<file path="config.mk">
export PLATFORM = ihp-sg13g2
export DESIGN_NAME = pipe_ctrl
export DESIGN_NICKNAME = d
export VERILOG_FILES = /design/src/rtl/pipe_ctrl_pkg.sv /design/src/rtl/pipe_ctrl_hazard_detect.sv /design/src/rtl/pipe_ctrl.sv
export SDC_FILE = /design/constraint.sdc
export NUM_CORES = 1
export LEC_CHECK = 0
export BUFFER_PORTS_ARGS = -buffer_cell sg13g2_buf_2
export CAP_MARGIN = 0
export CORE_ASPECT_RATIO = 1.25
export CORE_MARGIN = 35
export CORE_UTILIZATION = 38
export DETAILED_ROUTE_END_ITERATION = 16
export HOLD_SLACK_MARGIN = 0.15
export MAX_ROUTING_LAYER = Metal4
export SYNTH_ARGS = -nofsm -noshare
export SYNTH_HDL_FRONTEND = slang
export SYNTH_SLANG_ARGS = --single-unit
</file>
<file path="constraint.sdc">
create_clock -name clk -period 2.1 [get_ports clk]
set_input_delay 0.315 -clock clk [delete_from_list [all_inputs] [get_ports clk]]
set_output_delay 0.315 -clock clk [all_outputs]
set_load 0.05 [all_outputs]
</file>
<file path="src/rtl/pipe_ctrl_pkg.sv">
// -----------------------------------------------------------------------------
// pipe_ctrl_pkg
// Shared definitions for the pipeline hazard controller:
//   - state_e       : controller FSM state encoding (RUN / MEMWAIT / FAULT)
//   - FWD_RF/W/M    : ALU operand source select codes
//   - TIMEOUT_DEF   : default maximum number of MEMWAIT cycles
//   - fwd_select()  : forwarding priority rule shared by both ALU operands
// -----------------------------------------------------------------------------
package pipe_ctrl_pkg;

    typedef enum logic [1:0] {
        ST_RUN     = 2'b00,
        ST_MEMWAIT = 2'b01,
        ST_FAULT   = 2'b10
    } state_e;

    localparam logic [1:0] FWD_RF = 2'b00;
    localparam logic [1:0] FWD_W  = 2'b01;
    localparam logic [1:0] FWD_M  = 2'b10;

    localparam int TIMEOUT_DEF = 255;

    // The wait counter is 16 bits wide, so TIMEOUT must stay below 65536.
    localparam int WAIT_CNT_W  = 16;
    localparam int STALL_CNT_W = 16;

    // Register 0 is hard-wired to zero and is never a forwarding/hazard source.
    localparam logic [4:0] REG_ZERO = 5'd0;

    // The youngest writer (MEM) wins over the older one (WB).
    function automatic logic [1:0] fwd_select(
        input logic [4:0] src,
        input logic       regwr_m,
        input logic [4:0] wreg_m,
        input logic       regwr_w,
        input logic [4:0] wreg_w
    );
        logic [1:0] sel;
        if (regwr_m && (wreg_m != REG_ZERO) && (wreg_m == src)) begin
            sel = FWD_M;
        end else if (regwr_w && (wreg_w != REG_ZERO) && (wreg_w == src)) begin
            sel = FWD_W;
        end else begin
            sel = FWD_RF;
        end
        return sel;
    endfunction

endpackage

</file>
<file path="src/rtl/pipe_ctrl_hazard_detect.sv">
// -----------------------------------------------------------------------------
// hazard_detect
// Purely combinational register-dependency checks for the pipeline.
// Ports:
//   rs_d_i, rt_d_i, use_rt_d_i        : decode-stage sources (Rt only if used)
//   rs_e_i, rt_e_i                    : execute-stage sources
//   regwr_e_i, memtoreg_e_i, wreg_e_i : execute-stage writer (load if memtoreg)
//   regwr_m_i, wreg_m_i               : memory-stage writer
//   regwr_w_i, wreg_w_i               : writeback-stage writer
//   load_use_o                        : decode needs a value still being loaded
//   fwd_a_o, fwd_b_o                  : ALU operand source selects (Rs / Rt)
// -----------------------------------------------------------------------------
module hazard_detect
    import pipe_ctrl_pkg::*;
(
    input  logic [4:0] rs_d_i,
    input  logic [4:0] rt_d_i,
    input  logic       use_rt_d_i,
    input  logic [4:0] rs_e_i,
    input  logic [4:0] rt_e_i,
    input  logic       regwr_e_i,
    input  logic       memtoreg_e_i,
    input  logic [4:0] wreg_e_i,
    input  logic       regwr_m_i,
    input  logic [4:0] wreg_m_i,
    input  logic       regwr_w_i,
    input  logic [4:0] wreg_w_i,
    output logic       load_use_o,
    output logic [1:0] fwd_a_o,
    output logic [1:0] fwd_b_o
);

    logic rs_match_s;
    logic rt_match_s;

    // Load-use: a load in EX writes a register the decode instruction reads.
    always_comb begin
        rs_match_s = (wreg_e_i == rs_d_i);
        rt_match_s = use_rt_d_i && (wreg_e_i == rt_d_i);
        if (memtoreg_e_i && regwr_e_i && (wreg_e_i != REG_ZERO) &&
            (rs_match_s || rt_match_s)) begin
            load_use_o = 1'b1;
        end else begin
            load_use_o = 1'b0;
        end
    end

    // Operand forwarding selects for both ALU inputs.
    always_comb begin
        fwd_a_o = fwd_select(rs_e_i, regwr_m_i, wreg_m_i, regwr_w_i, wreg_w_i);
        fwd_b_o = fwd_select(rt_e_i, regwr_m_i, wreg_m_i, regwr_w_i, wreg_w_i);
    end

endmodule

</file>
<file path="src/rtl/pipe_ctrl.sv">
// -----------------------------------------------------------------------------
// pipe_ctrl
// Stall / flush / forwarding controller for a 5-stage pipeline.
// Ports:
//   clk, rst                      : clock, asynchronous active-high reset
//   Rs_D, Rt_D, UseRt_D           : decode-stage sources
//   Rs_E, Rt_E                    : execute-stage sources
//   RegWr_E, MemtoReg_E, WriteReg_E : execute-stage writer
//   RegWr_M, WriteReg_M           : memory-stage writer
//   RegWr_W, WriteReg_W           : writeback-stage writer
//   br_taken_M                    : branch/jump resolved taken in MEM
//   mem_req_M, mem_ack            : data-memory access and its completion
//   stall_F/D/E/M                 : hold PC, IF_ID, ID_EX, EX_MEM
//   flush_D/E/M/W                 : bubble into IF_ID, ID_EX, EX_MEM, MEM_WB
//   fwdA_E, fwdB_E                : ALU operand source selects
//   fault                         : sticky memory timeout
//   stall_cycles                  : saturating count of cycles with stall_F
// Stall/flush outputs depend on the current-cycle mem_ack/br_taken_M, so they
// are decoded combinationally from the registered state.
// -----------------------------------------------------------------------------
module pipe_ctrl
    import pipe_ctrl_pkg::*;
#(
    parameter int TIMEOUT = TIMEOUT_DEF
) (
    input  logic                   clk,
    input  logic                   rst,
    input  logic [4:0]             Rs_D,
    input  logic [4:0]             Rt_D,
    input  logic                   UseRt_D,
    input  logic [4:0]             Rs_E,
    input  logic [4:0]             Rt_E,
    input  logic                   RegWr_E,
    input  logic                   MemtoReg_E,
    input  logic [4:0]             WriteReg_E,
    input  logic                   RegWr_M,
    input  logic [4:0]             WriteReg_M,
    input  logic                   RegWr_W,
    input  logic [4:0]             WriteReg_W,
    input  logic                   br_taken_M,
    input  logic                   mem_req_M,
    input  logic                   mem_ack,
    output logic                   stall_F,
    output logic                   stall_D,
    output logic                   stall_E,
    output logic                   stall_M,
    output logic                   flush_D,
    output logic                   flush_E,
    output logic                   flush_M,
    output logic                   flush_W,
    output logic [1:0]             fwdA_E,
    output logic [1:0]             fwdB_E,
    output logic                   fault,
    output logic [STALL_CNT_W-1:0] stall_cycles
);

    localparam logic [WAIT_CNT_W-1:0]  TIMEOUT_C = WAIT_CNT_W'(TIMEOUT);
    localparam logic [STALL_CNT_W-1:0] STALL_MAX = {STALL_CNT_W{1'b1}};

    state_e                 state_q;
    logic [WAIT_CNT_W-1:0]  wait_cnt_q;
    logic                   fault_q;
    logic [STALL_CNT_W-1:0] stall_cycles_q;
    logic [STALL_CNT_W-1:0] stall_cycles_d;

    logic       load_use_s;
    logic [1:0] fwd_a_s;
    logic [1:0] fwd_b_s;
    logic       mem_hold_s;
    logic       branch_s;
    logic       lu_stall_s;
    logic       stall_f_s;

    hazard_detect u_hazard (
        .rs_d_i       (Rs_D),
        .rt_d_i       (Rt_D),
        .use_rt_d_i   (UseRt_D),
        .rs_e_i       (Rs_E),
        .rt_e_i       (Rt_E),
        .regwr_e_i    (RegWr_E),
        .memtoreg_e_i (MemtoReg_E),
        .wreg_e_i     (WriteReg_E),
        .regwr_m_i    (RegWr_M),
        .wreg_m_i     (WriteReg_M),
        .regwr_w_i    (RegWr_W),
        .wreg_w_i     (WriteReg_W),
        .load_use_o   (load_use_s),
        .fwd_a_o      (fwd_a_s),
        .fwd_b_o      (fwd_b_s)
    );

    // Memory hold: an unacknowledged access, or the terminal FAULT state.
    // The ack cycle itself is not held, so anything waiting behind the
    // memory access (e.g. a taken branch) takes effect in that cycle.
    always_comb begin
        case (state_q)
            ST_RUN: begin
                if (mem_req_M && !mem_ack) begin
                    mem_hold_s = 1'b1;
                end else begin
                    mem_hold_s = 1'b0;
                end
            end
            ST_MEMWAIT: begin
                if (!mem_ack) begin
                    mem_hold_s = 1'b1;
                end else begin
                    mem_hold_s = 1'b0;
                end
            end
            ST_FAULT: mem_hold_s = 1'b1;
            default:  mem_hold_s = 1'b1;
        endcase
    end

    // Hazard priority: memory hold > taken branch > load-use.
    always_comb begin
        if (mem_hold_s) begin
            branch_s   = 1'b0;
            lu_stall_s = 1'b0;
        end else if (br_taken_M) begin
            branch_s   = 1'b1;
            lu_stall_s = 1'b0;
        end else begin
            branch_s   = 1'b0;
            lu_stall_s = load_use_s;
        end
        stall_f_s = mem_hold_s | lu_stall_s;
    end

    // Output decode; everything is forced low while reset is asserted.
    always_comb begin
        if (rst) begin
            stall_F = 1'b0;
            stall_D = 1'b0;
            stall_E = 1'b0;
            stall_M = 1'b0;
            flush_D = 1'b0;
            flush_E = 1'b0;
            flush_M = 1'b0;
            flush_W = 1'b0;
            fwdA_E  = FWD_RF;
            fwdB_E  = FWD_RF;
        end else begin
            stall_F = stall_f_s;
            stall_D = mem_hold_s | lu_stall_s;
            stall_E = mem_hold_s;
            stall_M = mem_hold_s;
            flush_D = branch_s;
            flush_E = branch_s | lu_stall_s;
            flush_M = branch_s;
            flush_W = mem_hold_s;
            fwdA_E  = fwd_a_s;
            fwdB_E  = fwd_b_s;
        end
    end

    // Saturating stall-cycle counter next value.
    always_comb begin
        if (stall_f_s && (stall_cycles_q != STALL_MAX)) begin
            stall_cycles_d = stall_cycles_q + STALL_CNT_W'(1);
        end else begin
            stall_cycles_d = stall_cycles_q;
        end
    end

    // Controller FSM, memory wait counter, sticky fault and stall counter.
    always_ff @(posedge clk or posedge rst) begin
        if (rst) begin
            state_q        <= ST_RUN;
            wait_cnt_q     <= '0;
            fault_q        <= 1'b0;
            stall_cycles_q <= '0;
        end else begin
            stall_cycles_q <= stall_cycles_d;
            case (state_q)
                ST_RUN: begin
                    if (mem_req_M && !mem_ack) begin
                        state_q    <= ST_MEMWAIT;
                        wait_cnt_q <= '0;
                    end else begin
                        state_q    <= ST_RUN;
                    end
                end
                ST_MEMWAIT: begin
                    if (mem_ack) begin
                        state_q    <= ST_RUN;
                        wait_cnt_q <= '0;
                    end else if (wait_cnt_q == TIMEOUT_C) begin
                        // TIMEOUT+1 MEMWAIT cycles have elapsed.
                        state_q    <= ST_FAULT;
                        fault_q    <= 1'b1;
                    end else begin
                        wait_cnt_q <= wait_cnt_q + WAIT_CNT_W'(1);
                    end
                end
                ST_FAULT: begin
                    state_q <= ST_FAULT;
                    fault_q <= 1'b1;
                end
                default: begin
                    // Corrupted state encoding is treated as a fault.
                    state_q <= ST_FAULT;
                    fault_q <= 1'b1;
                end
            endcase
        end
    end

    assign fault        = fault_q;
    assign stall_cycles = stall_cycles_q;

endmodule

</file>
<file path="ihp-sg13g2_excerpts/config.mk">
# Excerpt of ihp-sg13g2/config.mk
# The design's config.mk overrides what is set with ?=.
export DONT_USE_CELLS += \
sg13g2_lgcp_1 \
sg13g2_sighold \
sg13g2_slgcp_1 \
sg13g2_dfrbp_2
export MIN_ROUTING_LAYER    ?= Metal2
export MAX_ROUTING_LAYER    ?= Metal5
</file>
<file path="ihp-sg13g2_excerpts/tech.lef">
# Excerpt of ihp-sg13g2/lef/sg13g2_tech.lef
LAYER Metal2
  TYPE ROUTING ;
  DIRECTION VERTICAL ;
  PITCH 0.48 ;
  WIDTH 0.20 ;
END Metal2
LAYER Metal3
  TYPE ROUTING ;
  DIRECTION HORIZONTAL ;
  PITCH 0.42 ;
  WIDTH 0.20 ;
END Metal3
LAYER Metal4
  TYPE ROUTING ;
  DIRECTION VERTICAL ;
  PITCH 0.48 ;
  WIDTH 0.20 ;
END Metal4
LAYER Metal5
  TYPE ROUTING ;
  DIRECTION HORIZONTAL ;
  PITCH 0.42 ;
  WIDTH 0.20 ;
END Metal5
# Excerpt of ihp-sg13g2/lef/sg13g2_stdcell.lef
SITE CoreSite
  CLASS CORE ;
  SIZE 0.48 BY 3.78 ;
END CoreSite
</file>
<file path="ihp-sg13g2_excerpts/setRC.tcl">
# Excerpt of ihp-sg13g2/setRC.tcl
# Resistance in kohm and capacitance in pF, per um of wire. Final timing uses extracted values instead.
set_layer_rc -layer Metal2 -resistance 2.53519E-03 -capacitance 1.69121E-04
set_layer_rc -layer Metal3 -resistance 1.54329E-03 -capacitance 1.82832E-04
set_layer_rc -layer Metal4 -resistance 6.31424E-04 -capacitance 1.66454E-04
set_layer_rc -layer Metal5 -resistance 6.84051E-04 -capacitance 8.57431E-05
set_wire_rc -signal -resistance 2.07259E-03 -capacitance 1.73072E-04
set_wire_rc -clock -resistance 2.48603E-03 -capacitance 1.44812E-04
</file>
<file path="ihp-sg13g2_excerpts/cells.lib">
/* Excerpt of the cell library that the flow read, with its values unchanged. It holds, for a
   selection of cell families, the type with the most instances after synthesis of the first run. It
   also covers part of the worst setup path after layout of the first run. Delay tables are given
   for some arcs of that path, cut to the rows and columns near its slews and loads. Of an arc's
   conditions, only those that set its delay on the path are kept. The other tables are samples, cut
   to their first index points. Everything else is left out. */
/* ihp-sg13g2/lib/sg13g2_stdcell_typ_1p20V_25C.lib */
library (sg13g2_stdcell_typ_1p20V_25C) {
  delay_model : table_lookup;
  capacitive_load_unit (1,pf);
  leakage_power_unit : "1pW";
  time_unit : "1ns";
  voltage_unit : "1V";
  input_threshold_pct_fall : 50;
  input_threshold_pct_rise : 50;
  nom_temperature : 25;
  nom_voltage : 1.2;
  output_threshold_pct_fall : 50;
  output_threshold_pct_rise : 50;
  slew_lower_threshold_pct_fall : 20;
  slew_lower_threshold_pct_rise : 20;
  slew_upper_threshold_pct_fall : 80;
  slew_upper_threshold_pct_rise : 80;
  operating_conditions (sg13g2_stdcell_typ_1p20V_25C) {
    process : 1;
    temperature : 25;
    voltage : 1.2;
  }
  power_lut_template (POWER_7x7ds1) {
    variable_1 : input_transition_time;
    variable_2 : total_output_net_capacitance;
  }
  lu_table_template (TIMING_DELAY_7x7ds1) {
    variable_1 : input_net_transition;
    variable_2 : total_output_net_capacitance;
  }
  power_lut_template (passive_POWER_7x1ds1) {
    variable_1 : input_transition_time;
  }
  cell (sg13g2_a22oi_1) {
    area : 10.8486;
    pin (Y) {
      direction : "output";
      function : "!((A1*A2)+(B1*B2))";
      max_capacitance : 0.3;
      timing () {
        related_pin : "B1";
        timing_sense : negative_unate;
        timing_type : combinational;
        when : "(A1 * !A2)";
        cell_fall (TIMING_DELAY_7x7ds1) {
          index_1 ("0.0966, 0.174, 0.3294");
          index_2 ("0.001, 0.0234");
          values ( \
            "0.0650739, 0.169775", \
            "0.0807496, 0.201356", \
            "0.101953, 0.253105" \
          );
        }
      }
    }
    pin (A1) {
      direction : "input";
      capacitance : 0.00310361;
    }
    pin (A2) {
      direction : "input";
      capacitance : 0.00309569;
    }
    pin (B1) {
      direction : "input";
      capacitance : 0.00303787;
    }
    pin (B2) {
      direction : "input";
      capacitance : 0.00301539;
    }
  }
  cell (sg13g2_and2_1) {
    area : 9.072;
    cell_leakage_power : 137.61;
    pin (X) {
      direction : "output";
      function : "(A*B)";
      max_capacitance : 0.3;
      timing () {
        related_pin : "B";
        timing_sense : positive_unate;
        timing_type : combinational;
        cell_rise (TIMING_DELAY_7x7ds1) {
          index_1 ("0.0966, 0.174, 0.3294, 0.6408");
          index_2 ("0.001, 0.0234");
          values ( \
            "0.101782, 0.171414", \
            "0.12286, 0.19369", \
            "0.153264, 0.226618", \
            "0.194895, 0.275986" \
          );
        }
      }
    }
    pin (A) {
      direction : "input";
      capacitance : 0.00254256;
    }
    pin (B) {
      direction : "input";
      capacitance : 0.00253612;
    }
  }
  cell (sg13g2_buf_2) {
    area : 9.072;
    pin (X) {
      direction : "output";
      function : "A";
      max_capacitance : 0.6;
      timing () {
        related_pin : "A";
        timing_sense : positive_unate;
        timing_type : combinational;
        cell_rise (TIMING_DELAY_7x7ds1) {
          index_1 ("0.0186, 0.0966, 0.174");
          index_2 ("0.0468, 0.078");
          values ( \
            "0.126202, 0.169967", \
            "0.164723, 0.20844", \
            "0.190429, 0.234213" \
          );
        }
        cell_fall (TIMING_DELAY_7x7ds1) {
          index_1 ("0.0186, 0.0966");
          index_2 ("0.001, 0.0468, 0.078");
          values ( \
            "0.0610477, 0.122568, 0.157706", \
            "0.0973287, 0.160149, 0.195372" \
          );
        }
      }
    }
    pin (A) {
      direction : "input";
      capacitance : 0.00261926;
    }
  }
  cell (sg13g2_dfrbpq_1) {
    area : 48.9888;
    cell_leakage_power : 510.516;
    pin (Q) {
      direction : "output";
      function : "IQ";
      max_capacitance : 0.3;
    }
    pin (CLK) {
      direction : "input";
      capacitance : 0.00276968;
      internal_power () {
        rise_power (passive_POWER_7x1ds1) {
          index_1 ("0.0186, 0.0966");
          values ( \
            "0.0110468, 0.0106605" \
          );
        }
      }
    }
    pin (D) {
      direction : "input";
      capacitance : 0.00141962;
    }
    pin (RESET_B) {
      direction : "input";
      capacitance : 0.00508666;
    }
    ff (IQ,IQN) {
      clear : "RESET_B'";
      clocked_on : "CLK";
      next_state : "D";
    }
  }
  cell (sg13g2_nor2_1) {
    area : 7.2576;
    cell_leakage_power : 82.9235;
    pin (Y) {
      direction : "output";
      function : "!(A+B)";
      max_capacitance : 0.3;
    }
    pin (A) {
      direction : "input";
      capacitance : 0.00304068;
    }
    pin (B) {
      direction : "input";
      capacitance : 0.00291906;
    }
  }
  cell (sg13g2_nor4_1) {
    area : 10.8864;
    pin (Y) {
      direction : "output";
      function : "!(A+B+C+D)";
      max_capacitance : 0.3;
      timing () {
        related_pin : "A";
        timing_sense : negative_unate;
        timing_type : combinational;
        cell_rise (TIMING_DELAY_7x7ds1) {
          index_1 ("0.0186, 0.0966");
          index_2 ("0.001, 0.0234");
          values ( \
            "0.11587, 0.382602", \
            "0.141161, 0.408673" \
          );
        }
      }
    }
    pin (A) {
      direction : "input";
      capacitance : 0.00298675;
    }
    pin (B) {
      direction : "input";
      capacitance : 0.003003;
    }
    pin (C) {
      direction : "input";
      capacitance : 0.00297233;
    }
    pin (D) {
      direction : "input";
      capacitance : 0.00283259;
    }
  }
  cell (sg13g2_o21ai_1) {
    area : 9.072;
    cell_leakage_power : 126.64;
    pin (Y) {
      direction : "output";
      function : "!((A1+A2)*B1)";
      max_capacitance : 0.3;
      timing () {
        related_pin : "A1";
        timing_sense : negative_unate;
        timing_type : combinational;
        cell_rise (TIMING_DELAY_7x7ds1) {
          index_1 ("0.0966, 0.174, 0.3294");
          index_2 ("0.0234, 0.039, 0.0648");
          values ( \
            "0.256032, 0.363672, 0.540956", \
            "0.283765, 0.391799, 0.569293", \
            "0.334521, 0.447091, 0.626565" \
          );
        }
      }
    }
    pin (A1) {
      direction : "input";
      capacitance : 0.00337155;
    }
    pin (A2) {
      direction : "input";
      capacitance : 0.0033406;
    }
    pin (B1) {
      direction : "input";
      capacitance : 0.00320963;
    }
  }
  cell (sg13g2_xor2_1) {
    area : 14.5152;
    cell_leakage_power : 184.817;
    pin (X) {
      direction : "output";
      function : "(A^B)";
      max_capacitance : 0.3;
      timing () {
        related_pin : "A";
        timing_sense : positive_unate;
        timing_type : combinational;
        when : "!B";
        cell_fall (TIMING_DELAY_7x7ds1) {
          index_1 ("0.0186, 0.0966");
          index_2 ("0.001, 0.0234");
          values ( \
            "0.0876569, 0.14919", \
            "0.116582, 0.179129" \
          );
        }
      }
      internal_power () {
        related_pin : "B";
        rise_power (POWER_7x7ds1) {
          index_1 ("0.0186, 0.0966, 0.174");
          index_2 ("0.001, 0.0234, 0.039");
          values ( \
            "0.00742155, 0.00698425, 0.00675817", \
            "0.00669373, 0.00663575, 0.00648968", \
            "0.00653117, 0.00655329, 0.00644609" \
          );
        }
      }
    }
    pin (A) {
      direction : "input";
      capacitance : 0.00574527;
    }
    pin (B) {
      direction : "input";
      capacitance : 0.00513561;
    }
  }
}
</file>
# ---- Use of the excerpt's cells after synthesis of the first run
# cell count total_area_um2
set synth_cells_by_type {}
lappend synth_cells_by_type {dfrbpq_1 35 1714.6}
lappend synth_cells_by_type {xor2_1 26 377.4}
lappend synth_cells_by_type {o21ai_1 18 163.3}
lappend synth_cells_by_type {nor2_1 16 116.1}
lappend synth_cells_by_type {and2_1 14 127.0}
lappend synth_cells_by_type {nor4_1 10 108.9}
lappend synth_cells_by_type {a22oi_1 2 21.7}
lappend synth_cells_by_type {{other types (24)} 130 1391.6}
lappend synth_cells_by_type {{all cells} 251 4020.6}

# ---- Worst setup path after layout of the first run, arc by arc
# With extracted wires. A load is pins plus wire; the timer also models wire resistance, so a delay can differ from the table's value at that load.
dict set report layout_launch {
  path_kind {in2out}
  port_arrival_ns 0.3150
}
# cell pins edges input_wire_delay_ns input_transition_ns fanout load_pF arc_delay_ns
set layout_arcs {}
lappend layout_arcs {buf_2 {A to X} {fall to fall} 0.0001 0.0002 3 0.0174 0.0743}
lappend layout_arcs {xor2_1 {A to X} {fall to fall} 0.0001 0.0379 1 0.0061 0.1089}
lappend layout_arcs {nor4_1 {A to Y} {fall to rise} 0.0001 0.0563 1 0.0046 0.1715}
lappend layout_arcs {a22oi_1 {B1 to Y} {rise to fall} 0.0000 0.1384 3 0.0150 0.1441}
lappend layout_arcs {o21ai_1 {A1 to Y} {fall to rise} 0.0002 0.1166 5 0.0260 0.2810}
lappend layout_arcs {and2_1 {B to X} {rise to rise} 0.0006 0.2924 2 0.0076 0.1674}
lappend layout_arcs {buf_2 {A to X} {rise to rise} 0.0001 0.0487 1 0.0549 0.1517}
dict set report layout_path_end {
  t_arrival_ns 1.4162
  required_ns 1.7850
  slack_ns 0.3688
}

==> results.py, run 1 <==
metrics = {
    "cts": {
        "cts_resized": 0,
        "cts_root_buf": "buf_4",
        "cts_hold_buf": 0,
        "htreeDepth": 3,
        "path_clk_slew_ps": 40,
        "insertion_delay_ps": 220,
        "cts_tree": "done",
        "clk_path_buf_depth": 2,
        "cts_made_buffers": 9,
        "postCtsSetupBuffers": 0,
        "clkSinkCount": 35,
    },
    "finish": {
        "instances_no_fill": 341,
        "fin_nets": 383,
        "insertedDiodeCount": 0,
        "layout-drive-gt1-share_pct": 26.1,
        "final.fill_count": 603,
        "syn2layout_area_growth_pct": 20.5,
    },
    "yosys": {
        "yosysWarnings": 1,
        "syn_area_um2": 4020,
        "yosysTopAreaCellShare_pct": 42.6,
        "synth_top_cells_by_area": "dfrbpq_1, xor2_1, xnor2_1",
        "ys_seq_area_share_pct": 42.6,
        "ys_ff_latch": 35,
        "syn_area_per_cell_um2": 16.0,
        "synth_area_leader_cell": "dfrbpq_1",
        "syn_inst": 251,
        "ys_types": 31,
        "syn-num-nets": 296,
    },
    "setup_path": {
        "path_max_fanout": 5,
        "crit_path_max_incr_delay_ps": 280,
        "start_kind": "input pin",
        "crit_slowest_cell": "o21ai_1",
        "crit_chain": "buf_2, xor2_1, nor4_1, a22oi_1, o21ai_1, and2_1, buf_2",
        "endpoint_kind": "output pin",
        "ff2ff_path_depth": 7,
        "path_common_cell": "buf_2",
        "crit_end": "stall_D",
        "reg2reg_to": "wait_cnt_q[3]",
        "path_depth": 7,
        "crit_start": "WriteReg_E[0]",
        "worstPathRequired_ps": 1780,
        "arrival_ps": 1420,
        "timing.rr.start": "wait_cnt_q[0]",
        "critPathKind": "in -> out",
        "reg2reg_setup_slack_ps": 600,
        "crit_buf_inv": 2,
        "path_delay_family": "compound AO/OA/AOI/OAI gates",
    },
    "route": {
        "via_per_inst": 5.83,
        "vias": 1988,
        "drt_wl_total_mm": 9.63,
        "drt_iter0_drc": 88,
        "wl_per_cell_um": 28.2,
        "route.detailed.drc": 0,
        "ant_nets": 0,
        "firstDrtPassIters": 4,
    },
    "sta": {
        "finalSetupViolCount": 0,
        "rsz0062_at_grt": "no",
        "fin_crit_ps": 1730,
        "tightest_slew_ps": 292,
        "max_freq_mhz": 578,
        "fanout_violations": 0,
        "finalMaxSlewViolations": 0,
        "relSlewSlack_pct": 88.3,
        "worst_clock_skew_ps": 4.06,
        "finalCritPeriodShare_pct": 82.4,
        "hold_violations": 0,
        "timing.setup.tns_ps": 0,
    },
    "global_routing": {
        "grt_pass1_vias": 2012,
        "grt_first_pass_wirelength_mm": 13.9,
        "grt_usage_pct": 5.95,
        "grt_max_degree": 9,
        "antenna_found_initial": 0,
        "overflow": 0,
    },
    "place": {
        "dp.cells": 327,
        "place_hpwl_mm": 8.04,
        "place_congestion": 0.701,
        "io_buffers": 73,
    },
    "power": {
        "power_frac_clock_pct": 24.9,
        "pwr-share-seq_pct": 67.2,
        "p_int_mw": 1.10,
        "switchingPower_uw": 218,
        "switching_share_pct": 16.6,
        "p_leak_nw": 348,
        "powerDensity_nw_per_um2": 271,
        "combPwrFrac_pct": 8.0,
        "irDropWorstVdd_v": 0.00217,
    },
    "floorplanning": {
        "core_region_area_um2": 10100,
        "n_tap_cell": 0,
        "die_h_um": 185,
        "num_rows": 29,
        "die_w_um": 162,
        "die_area_um2": 30000,
        "io_pins": 74,
        "initial_core_util_pct": 40.0,
    },
    "job": {
        "max_cap_violations": 0,
    },
    "worst_hold_path": {
        "worstHoldPathType": "reg -> reg",
    },
    "run_status": {
        "outcome": "completed",
    },
}
## placed cells by master (no fill, tap or decap)
master,instances
mux2_1,2
xor2_1,26
nand4_1,13
o21ai_1,18
nor2b_1,3
buf_1,13
and3_2,1
or2_1,4
xnor2_1,21
or2_2,1
or4_1,5
buf_4,9
and3_1,6
nor2_2,1
inv_1,18
nand3_1,10
nand3b_1,1
nand2_1,9
nor4_2,3
nand2_2,1
a21o_1,4
dfrbpq_1,35
nor4_1,8
buf_2,73
and4_1,2
and2_1,14
nor2_1,16
a21oi_1,9
nand2b_1,6
nor3_1,7
a22oi_1,2
## sequential cells by signal, summed over array words and instances, names as in the netlist
register,flops
stall_cycles,16
state_q,2
fault,1
wait_cnt_q,16
## logic make-up (layout without fill, tap and decap cells)
group,Yosys count,after routing,share of synthesized area (%)
DFF,35,35,42.6
and+or+nand+nor,111,111,27.1
xor gates and xnor gates,47,47,17.0
AOI/OAI and AO/OA,33,33,7.90
muxes,2,2,0.903
buffers and inverters,23,113,4.51
## cells in the mapped netlist (all sizes together)
| cell | number |
|---|---|
| buf | 10 |
| a21oi | 9 |
| xor2 | 26 |
| nor2b | 3 |
| and4 | 2 |
| a21o | 4 |
| nand2b | 6 |
| dfrbpq | 35 |
| inv | 13 |
| a22oi | 2 |
| o21ai | 18 |
| and2 | 14 |
| nand4 | 13 |
| nor3 | 7 |
| and3 | 7 |
| nor2 | 17 |
| or4 | 5 |
| nand3 | 10 |
| mux2 | 2 |
| or2 | 5 |
| nand3b | 1 |
| nor4 | 11 |
| nand2 | 10 |
| xnor2 | 21 |
## how the worst min path moves through the flow
stage | startpoint | to | depth (start not counted)
finish | stall_cycles[3] | stall_cycles[3] | 1
global route | stall_cycles[10] | stall_cycles[10] | 1
CTS | wait_cnt_q[7] | wait_cnt_q[7] | 2
detailed placement | stall_cycles[6] | stall_cycles[6] | 1
global placement | stall_cycles[10] | stall_cycles[10] | 1
floorplan | wait_cnt_q[7] | wait_cnt_q[7] | 2
## per-stage QoR
stage | hold WS (ps) | setup WS, ps | instance area, um^2 | utilization (%) | power, mW
final | 297 | 369 | 4850 | 48.2 | 1.32
after global routing | 320 | 217 | 4850 | 48.2 | 1.36
after CTS | 301 | 369 | 4850 | 48.2 | 1.33
after detailed placement | 287 | 369 | 4690 | 46.7 | 1.00
after global placement | 283 | 392 | 4690 | 46.7 | 0.998
after floorplan | 273 | 106 | 4040 | - | 0.947
## final cells by class
class | count | area [um^2] | share of cell area (%)
multi-input cells | 193 | 2150 | 44.3
flip-flops and latches | 35 | 1710 | 35.4
repair buffers | 86 | 757 | 15.6
clock buffers | 9 | 131 | 2.70
inverters | 13 | 70.8 | 1.46
clock inverters | 5 | 27.2 | 0.562
## layer usage
layer / up-vias / global-route usage, % / routed length [um]
Metal3: 14 / 6.79 / 4150
Metal5: - / - / 0
Metal2: 901 / 10.8 / 5440
Metal1: 1073 / - / -
Metal4: 0 / 0 / 49
## power by group through the flow
stage | Clock (mW) | Combinational, mW | Sequential [mW]
floorplan | 0 | 0.0529 | 0.894
global placement | 0 | 0.104 | 0.894
detailed placement | 0 | 0.106 | 0.894
CTS | 0.336 | 0.106 | 0.883
global route | 0.362 | 0.113 | 0.882
finish | 0.327 | 0.105 | 0.884
No activity file was read; power rests on OpenSTA's default activity.
==> inputs of run 2 (changes only) <==
clock period = 1.81 ns   (was 2.1 ns; I/O delays follow)
==> run 2 against run 1 <==
Effect of this change:
- clock power rose by 15%
- non-clock buffer count is 1 lower
- final area about the same
- sequential share of layout area hardly changed
- first-iteration DRC count down 36%
- largest power group unchanged
- die area stayed put
- utilization hardly changed
- global-route usage grew 0.12 points
- sequential power grew 17%
==> results.py, run 2 (synthesis gave the netlist of run 1 again) <==
metrics = {
    "run_status": {
        "outcome": "completed",
    },
    "cts": {
        "cts_hold_buf": 0,
        "cts_root_buf": "buf_4",
        "cts_resized": 0,
        "clk_path_buf_depth": 2,
        "postCtsSetupBuffers": 0,
        "path_clk_slew_ps": 40,
        "insertion_delay_ps": 220,
        "cts_made_buffers": 9,
        "clkSinkCount": 35,
        "cts_tree": "done",
        "htreeDepth": 3,
    },
    "place": {
        "dp.cells": 326,
        "placed_area_um2": 4690,
        "place_congestion": 0.699,
        "place_hpwl_mm": 8.15,
        "io_buffers": 73,
    },
    "power": {
        "combPwrFrac_pct": 8.0,
        "pwr-share-seq_pct": 67.3,
        "switching_share_pct": 16.4,
        "power_frac_clock_pct": 24.6,
        "p_int_mw": 1.27,
        "switchingPower_uw": 249,
        "p_leak_nw": 351,
        "powerDensity_nw_per_um2": 314,
        "irDropWorstVdd_v": 0.00227,
    },
    "route": {
        "wl_per_cell_um": 28.3,
        "firstDrtPassIters": 5,
        "drt_iter0_drc": 56,
        "via_per_inst": 5.95,
        "drt_wl_total_mm": 9.62,
        "ant_nets": 0,
        "route.detailed.drc": 0,
        "vias": 2022,
    },
    "sta": {
        "finalSetupViolCount": 0,
        "worst_clock_skew_ps": 3.40,
        "rsz0062_at_grt": "no",
        "fanout_violations": 0,
        "fin_crit_ps": 1600,
        "relSlewSlack_pct": 88.5,
        "finalMaxSlewViolations": 0,
        "timing.hold.ws_ps": 290,
        "max_freq_mhz": 623,
        "tightest_slew_ps": 289,
        "hold_violations": 0,
        "timing.setup.tns_ps": 0,
        "finalCritPeriodShare_pct": 88.7,
    },
    "global_routing": {
        "grt_usage_pct": 6.07,
        "grt_pass1_vias": 2078,
        "antenna_found_initial": 0,
        "overflow": 0,
        "grt_first_pass_wirelength_mm": 14.2,
        "grt_max_degree": 9,
    },
    "setup_path": {
        "endpoint_kind": "output pin",
        "crit_start": "WriteReg_E[0]",
        "critPathKind": "in -> out",
        "ff2ff_path_depth": 7,
        "timing.rr.start": "wait_cnt_q[0]",
        "worstPathRequired_ps": 1540,
        "start_kind": "input pin",
        "arrival_ps": 1330,
        "path_max_fanout": 4,
    },
    "finish": {
        "final_cell_mix": "buf_2, dfrbpq_1, xor2_1",
        "insertedDiodeCount": 0,
        "stdcell_area_um2": 4840,
        "fin_nets": 382,
        "layout-drive-gt1-share_pct": 27.1,
        "instances_no_fill": 340,
        "syn2layout_area_growth_pct": 20.5,
        "final.fill_count": 586,
        "final_common_cell": "buf_2",
    },
    "floorplanning": {
        "io_pins": 74,
        "die_h_um": 185,
        "core_region_area_um2": 10100,
        "die_area_um2": 30000,
        "initial_core_util_pct": 40.0,
        "num_rows": 29,
        "die_w_um": 162,
        "n_tap_cell": 0,
    },
    "worst_hold_path": {
        "hp-start": "stall_cycles[6]",
        "worstHoldPathType": "reg -> reg",
        "whs_path_depth": 1,
    },
    "job": {
        "max_cap_violations": 0,
    },
}
## run 2: cell types whose count changed in the layout (fill, tap and decap cells not counted)
cell / delta
buf_1: -3
inv_1: -1
inv_2: +1
buf_2: +2
## run 2: worst paths after layout
kind	end	slack, ps
hold reg to reg	stall_cycles[6]	290
min in group asynchronous	state_q[0]	330
max in group asynchronous	stall_cycles[2]	680
setup / recovery	stall_F	210
setup reg to reg	wait_cnt_q[3]	280
hold / removal	stall_cycles[6]	290
## run 2: metrics by stage
stage               util, %  total power [mW]  setup WS [ps]
floorplan                 -              1.10            115
global placement       46.6              1.16            231
detailed placement     46.6              1.16            170
CTS                    48.2              1.54            180
global route           48.2              1.58           81.8
finish                 48.2              1.52            205
## run 2: layer usage
layer	wire length (um)	global-route usage, %	up-vias
Metal1	-	-	1069
Metal2	5190	10.9	911
Metal3	4200	7.04	42
Metal4	232	0	0
Metal5	0	-	-
## run 2: area by class of cell
class                   instances  area [um^2]  share of cell area [%]
flip-flops and latches         35         1710                    35.4
clock buffers                   9          131                    2.70
multi-input cells             193         2150                    44.3
inverters                      13         72.6                    1.50
repair buffers                 85          753                    15.5
clock inverters                 5         27.2                   0.562
## run 2: power groups by stage
| stage | Sequential, mW | Combinational (mW) | Clock (mW) |
|---|---|---|---|
| after floorplan | 1.04 | 0.0614 | 0 |
| after global placement | 1.04 | 0.121 | 0 |
| after detailed placement | 1.04 | 0.122 | 0 |
| after CTS | 1.02 | 0.122 | 0.388 |
| after global routing | 1.02 | 0.131 | 0.424 |
| final | 1.03 | 0.122 | 0.375 |
## run 2: critical path, stage by stage
cell and delay, ps:
buf_2 70, xor2_1 110, nor4_1 180, a22oi_1 140
o21ai_1 250, and2_1 170, buf_2 150
==> inputs of run 3 (changes only) <==
CELL_PAD_IN_SITES_DETAIL_PLACEMENT = 0   (was unset)
CELL_PAD_IN_SITES_GLOBAL_PLACEMENT = 2   (was unset)
CORE_UTILIZATION = 33   (was 38)
PLACE_DENSITY_LB_ADDON = 0.1   (was unset)
==> run 3 against run 2 <==
Effect of this change:
- total power up 0.48%
- die area up 8.9%
- sequential share of layout area down 0.13 points
- worst setup slack better by 100 ps
- final area up 0.37%
- critical endpoint is now stall_D
- largest power group unchanged
==> results.py, run 3 (synthesis gave the netlist of run 1 again) <==
metrics = {
    "cts": {
        "cts_hold_buf": 0,
        "htreeDepth": 3,
        "cts_tree": "done",
        "cts_resized": 0,
        "cts_root_buf": "buf_4",
        "clk_path_buf_depth": 2,
        "insertion_delay_ps": 230,
        "cts_made_buffers": 9,
        "clkSinkCount": 35,
        "path_clk_slew_ps": 40,
        "postCtsSetupBuffers": 0,
    },
    "route": {
        "wl_metal4_um": 57,
        "drt_wl_total_mm": 9.94,
        "metal2_length_mm": 5.81,
        "routed-wl-metal3_mm": 4.07,
        "wl_per_cell_um": 29.0,
        "via_per_inst": 5.73,
        "ant_nets": 0,
        "vias": 1964,
        "route.detailed.drc": 0,
        "firstDrtPassIters": 4,
        "drt_iter0_drc": 118,
    },
    "global_routing": {
        "grt_pass1_vias": 2147,
        "grt_usage_pct": 5.77,
        "overflow": 0,
        "grt_first_pass_wirelength_mm": 14.8,
        "grt_max_degree": 9,
        "busiest_layer": "Metal2",
        "grtUsagemetal2_pct": 10.9,
        "grt_use_metal3_pct": 6.27,
        "antenna_found_initial": 0,
        "use_metal4_pct": 0,
    },
    "finish": {
        "final_cell_mix": "buf_2, dfrbpq_1, xor2_1",
        "syn2layout_area_growth_pct": 20.9,
        "insertedDiodeCount": 0,
        "final_common_cell": "buf_2",
        "instances_no_fill": 343,
        "layout-drive-gt1-share_pct": 26.2,
        "fin_nets": 385,
    },
    "floorplanning": {
        "n_tap_cell": 0,
        "initial_core_util_pct": 34.9,
        "core_region_area_um2": 11500,
        "die_w_um": 169,
        "die_h_um": 193,
        "die_area_um2": 32600,
        "num_rows": 31,
        "io_pins": 74,
    },
    "sta": {
        "fin_crit_ps": 1500,
        "tightest_slew_ps": 319,
        "fanout_violations": 0,
        "hold_violations": 0,
        "finalCritPeriodShare_pct": 82.9,
        "finalSetupViolCount": 0,
        "finalMaxSlewViolations": 0,
        "setup_ws_ps": 309,
        "timing.setup.tns_ps": 0,
        "rsz0062_at_grt": "no",
        "relSlewSlack_pct": 87.3,
        "worst_clock_skew_ps": 6.67,
        "max_freq_mhz": 666,
    },
    "setup_path": {
        "arrival_ps": 1230,
        "critPathKind": "in -> out",
        "worstPathRequired_ps": 1540,
        "path_max_fanout": 3,
        "endpoint_kind": "output pin",
        "start_kind": "input pin",
    },
    "place": {
        "place_congestion": 0.661,
        "post-place-ws_ps": 251,
        "dp.cells": 329,
        "place_hpwl_mm": 8.40,
        "io_buffers": 73,
    },
    "power": {
        "irDropWorstVdd_v": 0.00292,
        "switching_share_pct": 16.8,
        "p_int_mw": 1.27,
        "combPwrFrac_pct": 7.9,
        "switchingPower_uw": 256,
        "p_leak_nw": 429,
        "power_frac_clock_pct": 25.1,
        "pwr-share-seq_pct": 67.0,
        "powerDensity_nw_per_um2": 315,
    },
    "job": {
        "max_cap_violations": 0,
    },
    "worst_hold_path": {
        "worstHoldPathType": "reg -> reg",
    },
    "run_status": {
        "outcome": "completed",
    },
}
[run 3: cell types whose count changed in the layout (fill, tap and decap cells not counted)]
| cell | previous run | this run |
|---|---|---|
| buf_1 | 10 | 15 |
| buf_2 | 75 | 73 |
[run 3: path summary, 6_finish.rpt]
kind	startpoint	endpoint	slack, ps	depth (start not counted)
worst min-delay path	stall_cycles[10]	stall_cycles[10]	300	1
worst min register to register	stall_cycles[10]	stall_cycles[10]	300	1
worst max register to register	wait_cnt_q[0]	wait_cnt_q[0]	380	8
worst max-delay path	WriteReg_E[0]	stall_D	310	7
min in group asynchronous	rst	stall_cycles[13]	500	3
max in group asynchronous	rst	stall_cycles[9]	820	5
[run 3: final cells by class]
class	instances	area, um^2
clock inverter	5	27.2
multi-input combinational	193	2150
fill	773	6670
clock buffer	9	131
sequential	35	1710
timing repair buffer	88	771
inverter	13	72.6
[run 3: worst max-delay path: stages]
cell and delay [ps]:
buf_2 80, xor2_1 110, nor4_1 170, a22oi_1 140, o21ai_1 180, and2_1 140, buf_2 150
[run 3: power groups by stage]
stage | clock [mW] | sequential [mW] | combinational [mW]
after floorplan | 0 | 1.04 | 0.0614
after global placement | 0 | 1.04 | 0.123
after detailed placement | 0 | 1.04 | 0.122
after CTS | 0.394 | 1.02 | 0.123
after global routing | 0.427 | 1.02 | 0.132
final | 0.383 | 1.02 | 0.122
[run 3: per-stage QoR]
| step | instance area (um^2) | util, % | hold slack (ps) | power, mW |
|---|---|---|---|---|
| 2_1_floorplan | 4040 | - | 273 | 1.10 |
| 3_3_place_gp | 4700 | 40.8 | 283 | 1.16 |
| 3_5_place_dp | 4700 | 40.8 | 290 | 1.16 |
| 4_1_cts | 4860 | 42.2 | 299 | 1.54 |
| 5_1_grt | 4860 | 42.2 | 311 | 1.58 |
| 6_report | 4860 | 42.2 | 298 | 1.53 |
[run 3: layer usage]
metal / vias up / share of wire [%]
Metal3: 13 / 41
Metal1: 1074 / -
Metal2: 877 / 58
Metal5: - / 0
Metal4: 0 / 0.57
